$ cat config.mk
export PLATFORM = ihp-sg13g2
export DESIGN_NAME = post_state_serial_nd
export DESIGN_NICKNAME = d
export VERILOG_FILES = /design/src/rtl/post_state_serial_nd.sv
export SDC_FILE = /design/constraint.sdc
export NUM_CORES = 2
export LEC_CHECK = 0
export ABC_AREA = 1
export BUFFER_PORTS_ARGS = -buffer_cell sg13g2_buf_2
export CAP_MARGIN = 30
export CORE_MARGIN = 18
export CORE_UTILIZATION = 55
export DETAILED_ROUTE_END_ITERATION = 7
export PLACE_DENSITY = 0.89
export SLEW_MARGIN = 20
export SYNTH_ARGS = -nofsm -noshare
export SYNTH_HDL_FRONTEND = slang
export SYNTH_SLANG_ARGS = --single-unit
$ cat constraint.sdc
create_clock -name clk -period 4.6 [get_ports clk]
set_input_delay 0.23 -clock clk [delete_from_list [all_inputs] [get_ports clk]]
set_output_delay 0.23 -clock clk [all_outputs]
set_load 0.03 [all_outputs]
$ cat src/rtl/post_state_serial_nd.sv
// post_state_serial_nd
//   Serial Kalman posterior-state update: x_post = x_prior + K*(z_meas - z_hat)
//   for an NX-state / NZ-measurement filter in signed Q(N-FRAC).FRAC.
//   A single multiplier is shared across all K[i][j]*e[j] products.
//   Inputs are snapshotted when a start is accepted. The result is published
//   atomically with a one-cycle done pulse.
//
// Ports
//   clk      rising-edge clock
//   rst_n    asynchronous active-low reset (aborts a run, no done)
//   start    run request, sampled only while idle (including the done cycle)
//   x_prior  NX words, element i at [i*N +: N]
//   z_meas   NZ words, element j at [j*N +: N]
//   z_hat    NZ words, element j at [j*N +: N]
//   k_flat   NX*NZ words, K[i][j] at [(i*NZ+j)*N +: N]
//   busy     high from the accepted start up to (not including) the done cycle
//   done     one-cycle pulse, x_post valid
//   x_post   posterior state, same packing as x_prior
//   ovf      innovation or output went out of N-bit range in the last run
module post_state_serial_nd #(
  parameter int N    = 20,
  parameter int FRAC = 10,
  parameter int NX   = 2,
  parameter int NZ   = 2,
  parameter int SAT  = 1,
  parameter int RND  = 1
) (
  input  logic                 clk,
  input  logic                 rst_n,
  input  logic                 start,
  input  logic [NX*N-1:0]      x_prior,
  input  logic [NZ*N-1:0]      z_meas,
  input  logic [NZ*N-1:0]      z_hat,
  input  logic [NX*NZ*N-1:0]   k_flat,
  output logic                 busy,
  output logic                 done,
  output logic [NX*N-1:0]      x_post,
  output logic                 ovf
);

  // Accumulator holds x<<<FRAC plus NZ full-width products without overflow.
  localparam int AW  = 2*N + $clog2(NZ) + 1;
  localparam int IW  = (NX > 1) ? $clog2(NX) : 1;
  localparam int JW  = (NZ > 1) ? $clog2(NZ) : 1;
  localparam int KW  = (NX*NZ > 1) ? $clog2(NX*NZ) : 1;
  localparam int HSH = (FRAC > 0) ? FRAC - 1 : 0;

  localparam logic [IW-1:0] I_LAST = IW'(NX - 1);
  localparam logic [JW-1:0] J_LAST = JW'(NZ - 1);

  localparam logic signed [AW-1:0] ONE  = 1;
  localparam logic signed [AW-1:0] MAXV = (ONE <<< (N-1)) - ONE;
  localparam logic signed [AW-1:0] MINV = -(ONE <<< (N-1));
  localparam logic signed [AW-1:0] HALF = (RND != 0 && FRAC > 0) ? (ONE <<< HSH) : '0;

  typedef enum logic [2:0] {S_IDLE, S_INNOV, S_MAC, S_WB, S_DONE} state_t;

  state_t          state;
  logic [IW-1:0]   i_cnt;
  logic [JW-1:0]   j_cnt;
  logic [KW-1:0]   k_idx;

  logic signed [N-1:0]  xp_q   [NX];
  logic signed [N-1:0]  zm_q   [NZ];
  logic signed [N-1:0]  zh_q   [NZ];
  logic signed [N-1:0]  k_q    [NX*NZ];
  logic signed [N-1:0]  e_q    [NZ];
  logic signed [N-1:0]  shadow [NX];
  logic signed [AW-1:0] acc;

  logic signed [AW-1:0]  innov_w;
  logic signed [2*N-1:0] prod_w;
  logic signed [AW-1:0]  rnd_w;
  logic [IW-1:0]         i_nxt;

  function automatic logic out_of_range(input logic signed [AW-1:0] v);
    return (v > MAXV) || (v < MINV);
  endfunction

  // Clamp to N bits when SAT=1, otherwise keep the low N bits (wrap).
  function automatic logic signed [N-1:0] clamp_n(input logic signed [AW-1:0] v);
    if (SAT != 0 && v > MAXV) return MAXV[N-1:0];
    if (SAT != 0 && v < MINV) return MINV[N-1:0];
    return v[N-1:0];
  endfunction

  // Round half up (or floor when RND=0) while dropping FRAC fractional bits.
  function automatic logic signed [AW-1:0] round_shift(input logic signed [AW-1:0] v);
    return (v + HALF) >>> FRAC;
  endfunction

  assign innov_w = AW'(zm_q[j_cnt]) - AW'(zh_q[j_cnt]);
  assign prod_w  = k_q[k_idx] * e_q[j_cnt];
  assign rnd_w   = round_shift(acc);
  assign i_nxt   = i_cnt + 1'b1;

  // Control path: sequencing, handshake, flags and the published result.
  always_ff @(posedge clk or negedge rst_n) begin
    if (!rst_n) begin
      state  <= S_IDLE;
      i_cnt  <= '0;
      j_cnt  <= '0;
      k_idx  <= '0;
      busy   <= 1'b0;
      done   <= 1'b0;
      ovf    <= 1'b0;
      x_post <= '0;
    end else begin
      done <= 1'b0;
      case (state)
        S_IDLE: begin
          if (start) begin
            state <= S_INNOV;
            busy  <= 1'b1;
            ovf   <= 1'b0;
            i_cnt <= '0;
            j_cnt <= '0;
            k_idx <= '0;
          end
        end
        S_INNOV: begin
          if (out_of_range(innov_w)) ovf <= 1'b1;
          if (j_cnt == J_LAST) begin
            j_cnt <= '0;
            state <= S_MAC;
          end else begin
            j_cnt <= j_cnt + 1'b1;
          end
        end
        S_MAC: begin
          k_idx <= k_idx + 1'b1;
          if (j_cnt == J_LAST) begin
            j_cnt <= '0;
            state <= S_WB;
          end else begin
            j_cnt <= j_cnt + 1'b1;
          end
        end
        S_WB: begin
          if (out_of_range(rnd_w)) ovf <= 1'b1;
          if (i_cnt == I_LAST) begin
            state <= S_DONE;
          end else begin
            i_cnt <= i_nxt;
            state <= S_MAC;
          end
        end
        S_DONE: begin
          for (int g = 0; g < NX; g++) x_post[g*N +: N] <= shadow[g];
          done  <= 1'b1;
          busy  <= 1'b0;
          state <= S_IDLE;
        end
        default: state <= S_IDLE;
      endcase
    end
  end

  // Data path: snapshot, innovation, multiply-accumulate and row write-back.
  // The accumulator is preloaded with x_prior_i<<<FRAC on entry to each row.
  always_ff @(posedge clk) begin
    case (state)
      S_IDLE: begin
        if (start) begin
          for (int g = 0; g < NX; g++) xp_q[g] <= x_prior[g*N +: N];
          for (int g = 0; g < NZ; g++) begin
            zm_q[g] <= z_meas[g*N +: N];
            zh_q[g] <= z_hat[g*N +: N];
          end
          for (int g = 0; g < NX*NZ; g++) k_q[g] <= k_flat[g*N +: N];
        end
      end
      S_INNOV: begin
        e_q[j_cnt] <= clamp_n(innov_w);
        if (j_cnt == J_LAST) acc <= AW'(xp_q[0]) <<< FRAC;
      end
      S_MAC: acc <= acc + AW'(prod_w);
      S_WB: begin
        shadow[i_cnt] <= clamp_n(rnd_w);
        acc           <= AW'(xp_q[i_nxt]) <<< FRAC;
      end
      default: ;
    endcase
  end

endmodule

==> summary.md <==
| Metric | Value |
|---|---|
| Failing checks | `DRC, setup timing` |
| Clk_skew | `between 0.1 and 0.15 ns` |
| Setup_tns | `-36.85 ns` |
| Final #Nets | `roughly 7000` |
| Syn Std Cell Area | `64700 um^2` |
| Max-fanout violation count | `0` |
| Worst-Skew Late Latency | `roughly 0.4 ns` |
| Startpoint class of the critical path | `register` |
| Final Wtd Congestion | `between 0.5 and 0.6` |
| Total track usage | `0.184` |
| First-pass GRT wire length | `roughly 310 mm` |
| RSZ-0062 raised after global routing | `true` |
| Worst slew margin | `0.697` |
| Drt drc | `24` |
| CTS tree | `done` |
| Clock transition at path regs | `~0.03 ns` |
| Crit path largest cell delay | `between 0.3 and 0.4 ns` |
| Top cells by area, synth | `dfrbpq_1, xor2_1, xnor2_1` |
| DIE HEIGHT | `between 300 and 400 um` |
| Most common cell in the netlist | `nand2_1` |
| Synth top area share | `0.281` |
| Worst setup EP type | `register` |
| Outcome | `finished with violations` |
| Post-layout util | `0.718` |
| Slew Viols, Final | `0` |
| Min-Delay Path Class | `input pin to register` |
| Drt wl/cell | `between 30 and 40 um` |
| Fin crit share | `1.36` |
| WL final | `227 mm` |
| Diodes inserted | `0` |
| Largest fanout on the critical path | `8` |
| Post-DP HPWL | `132 mm` |
| Required time worst endpoint | `between 4 and 5 ns` |
| FF+latch count, synth | `approximately 370` |
| Post-Synthesis Cells | `4926` |
| Yosys warns | `1` |
| Highest clock rate | `roughly 160 MHz` |
| Synth Flop Type | `dfrbpq_1` |
| Worst Tran Pin Value | `between 0.7 and 0.8 ns` |
| Drt first pass iters | `8` |
| I/O pin count | `around 250` |
| Synth top cells by count | `nand2_1, xor2_1, nor2_1` |
| Sequential fraction of the synthesis area | `0.281` |
| CTS buffer count | `56` |
| Share of cells above drive strength 1 | `0.104` |
| Tap cells | `0` |
| Core area | `between 100000 and 150000 um^2` |
| Area Growth Syn to Fin | `29.2%` |
| Crit path time final | `6.25 ns` |
| Area leader, netlist | `dfrbpq_1` |
| Largest net degree at the start of global routing | `9` |
| Sink Count | `around 370` |
| Crit path DAT | `6.50 ns` |
| Slowest cell on the critical path | `xnor2_1` |
| WS Path Type | `register to register` |
| Die area | `144000 um^2` |
| Avg Vias per Cell | `between 6 and 7` |
| Vias in the first global route | `between 40000 and 50000` |
| Clock Path Buffers | `3` |
| Syn_area_per_cell | `13.1 um^2` |
| # Max-Cap Violations | `0` |
| Synth cell types | `34` |
| Vias | `48232` |
| I/O Buffers | `about 250` |
| Total gr overflow | `0` |
| Final hold violations | `0` |
| Routed Antenna Nets | `0` |
| Effective utilization at floorplan | `0.555` |
| Rows | `90` |
| Die width | `approximately 380 um` |
| Setup WS post-layout | `-1.65 ns` |
| Initial DRC count | `6440` |
| CTS Root Cell | `buf_16` |
| Final setup fails | `30` |
| H-tree levels | `3` |
| Initial antenna violation count | `0` |
layout by cell type (no fill, tap or decap), types with 4 or more instances in the layout:
cell type  instances
xnor2_1          389
inv_1            331
a21oi_2           38
nand3_1          168
a22oi_1           29
tiehi            322
mux2_1           225
nor2_2            31
nand2b_1         152
nand4_1           27
xor2_1           545
buf_4             46
and2_1           146
nor4_1             4
buf_8             52
nand2_2           97
a21o_1           188
nand2_1          689
o21ai_1          238
buf_1           1492
nand3b_1          19
nor2b_1          133
nor3_1             4
nor2_1           453
inv_2             22
inv_4             11
buf_2            346
or2_1              8
a21oi_1          322
nor3_2             6
dfrbpq_1         370
nor2b_2           10
a221oi_1          22
buf_16            60
sequential cells by signal, indices dropped and copies added (netlist names):
register and count:
j_cnt 1, k_idx 2, zh_q 40, i_cnt 1
done 1, shadow 40, acc 42, k_q 80
ovf 1, busy 1, xp_q 40, e_q 40
zm_q 40, x_post 40, state 3
per-layer routing:
metal	track usage	wire length (um)
Metal2	0.462	94600
Metal3	0.212	70900
Metal4	0.0989	57500
Metal5	0.000403	4090
final cells by class:
type	instances	area, um^2
tie	322	2340
multi-input combinational	3948	42400
fill	4613	32900
clock inverter	1	10.9
clock buffer	57	2590
timing repair buffer	1939	16000
sequential	372	18200
inverter	366	2120
cell families after synthesis:
group,after synthesis,share of synthesized area
and+or+nand+nor,1952,0.243
xor gates and xnor gates,934,0.209
AOI/OAI and AO/OA,837,0.131
buffers and inverters,605,0.0721
DFF,372,0.281
muxes,225,0.0631
other,1,0.000112
timing repair:
item | in CTS | in global routing
setup buffers | 345 | 138
pin swaps | 122 | 144
setup endpoints to repair | 35 | 110
hold buffers | 0 | 0
resized for setup | 81 | 136
critical path, delay by kind of cell (launching register included):
| kind | cells | cell delay, ns |
|---|---|---|
| AND/OR/NAND/NOR | 24 | 2.21 |
| buffers and inverters | 18 | 1.70 |
| XOR/XNOR | 7 | 1.58 |
| AO/OA/AOI/OAI | 4 | 0.37 |
| flip-flops | 1 | 0.20 |
path summary, 6_finish.rpt:
| kind | start | end | slack, ns | cells after the start |
|---|---|---|---|---|
| worst max-delay path | j_cnt | acc[34] | -1.65 | 53 |
| worst min-delay path | x_prior[32] | xp_q[1][12] | 0.04 | 2 |
| worst max register to register | j_cnt | acc[34] | -1.65 | 53 |
| worst min register to register | shadow[1][12] | x_post[32] | 0.27 | 2 |
| max in group asynchronous | rst_n | x_post[25] | 3.58 | 4 |
| min in group asynchronous | rst_n | x_post[31] | 0.05 | 1 |
stage by stage:
stage               hold slack [ns]  cell area, um^2  cells  setup slack [ns]
finish                       0.0388            83700   7005             -1.65
global route               -0.00190            83700   7005             -1.60
CTS                          0.0128            82800   6973            -0.228
detailed placement            0.286            77400   6576            -0.332
global placement              0.278            77400   6576           -0.0424
floorplan                     0.272            67100   5247             0.240
Power is not shown: default switching activity piles up to over one toggle a cycle in this logic, so the estimate is an artifact.
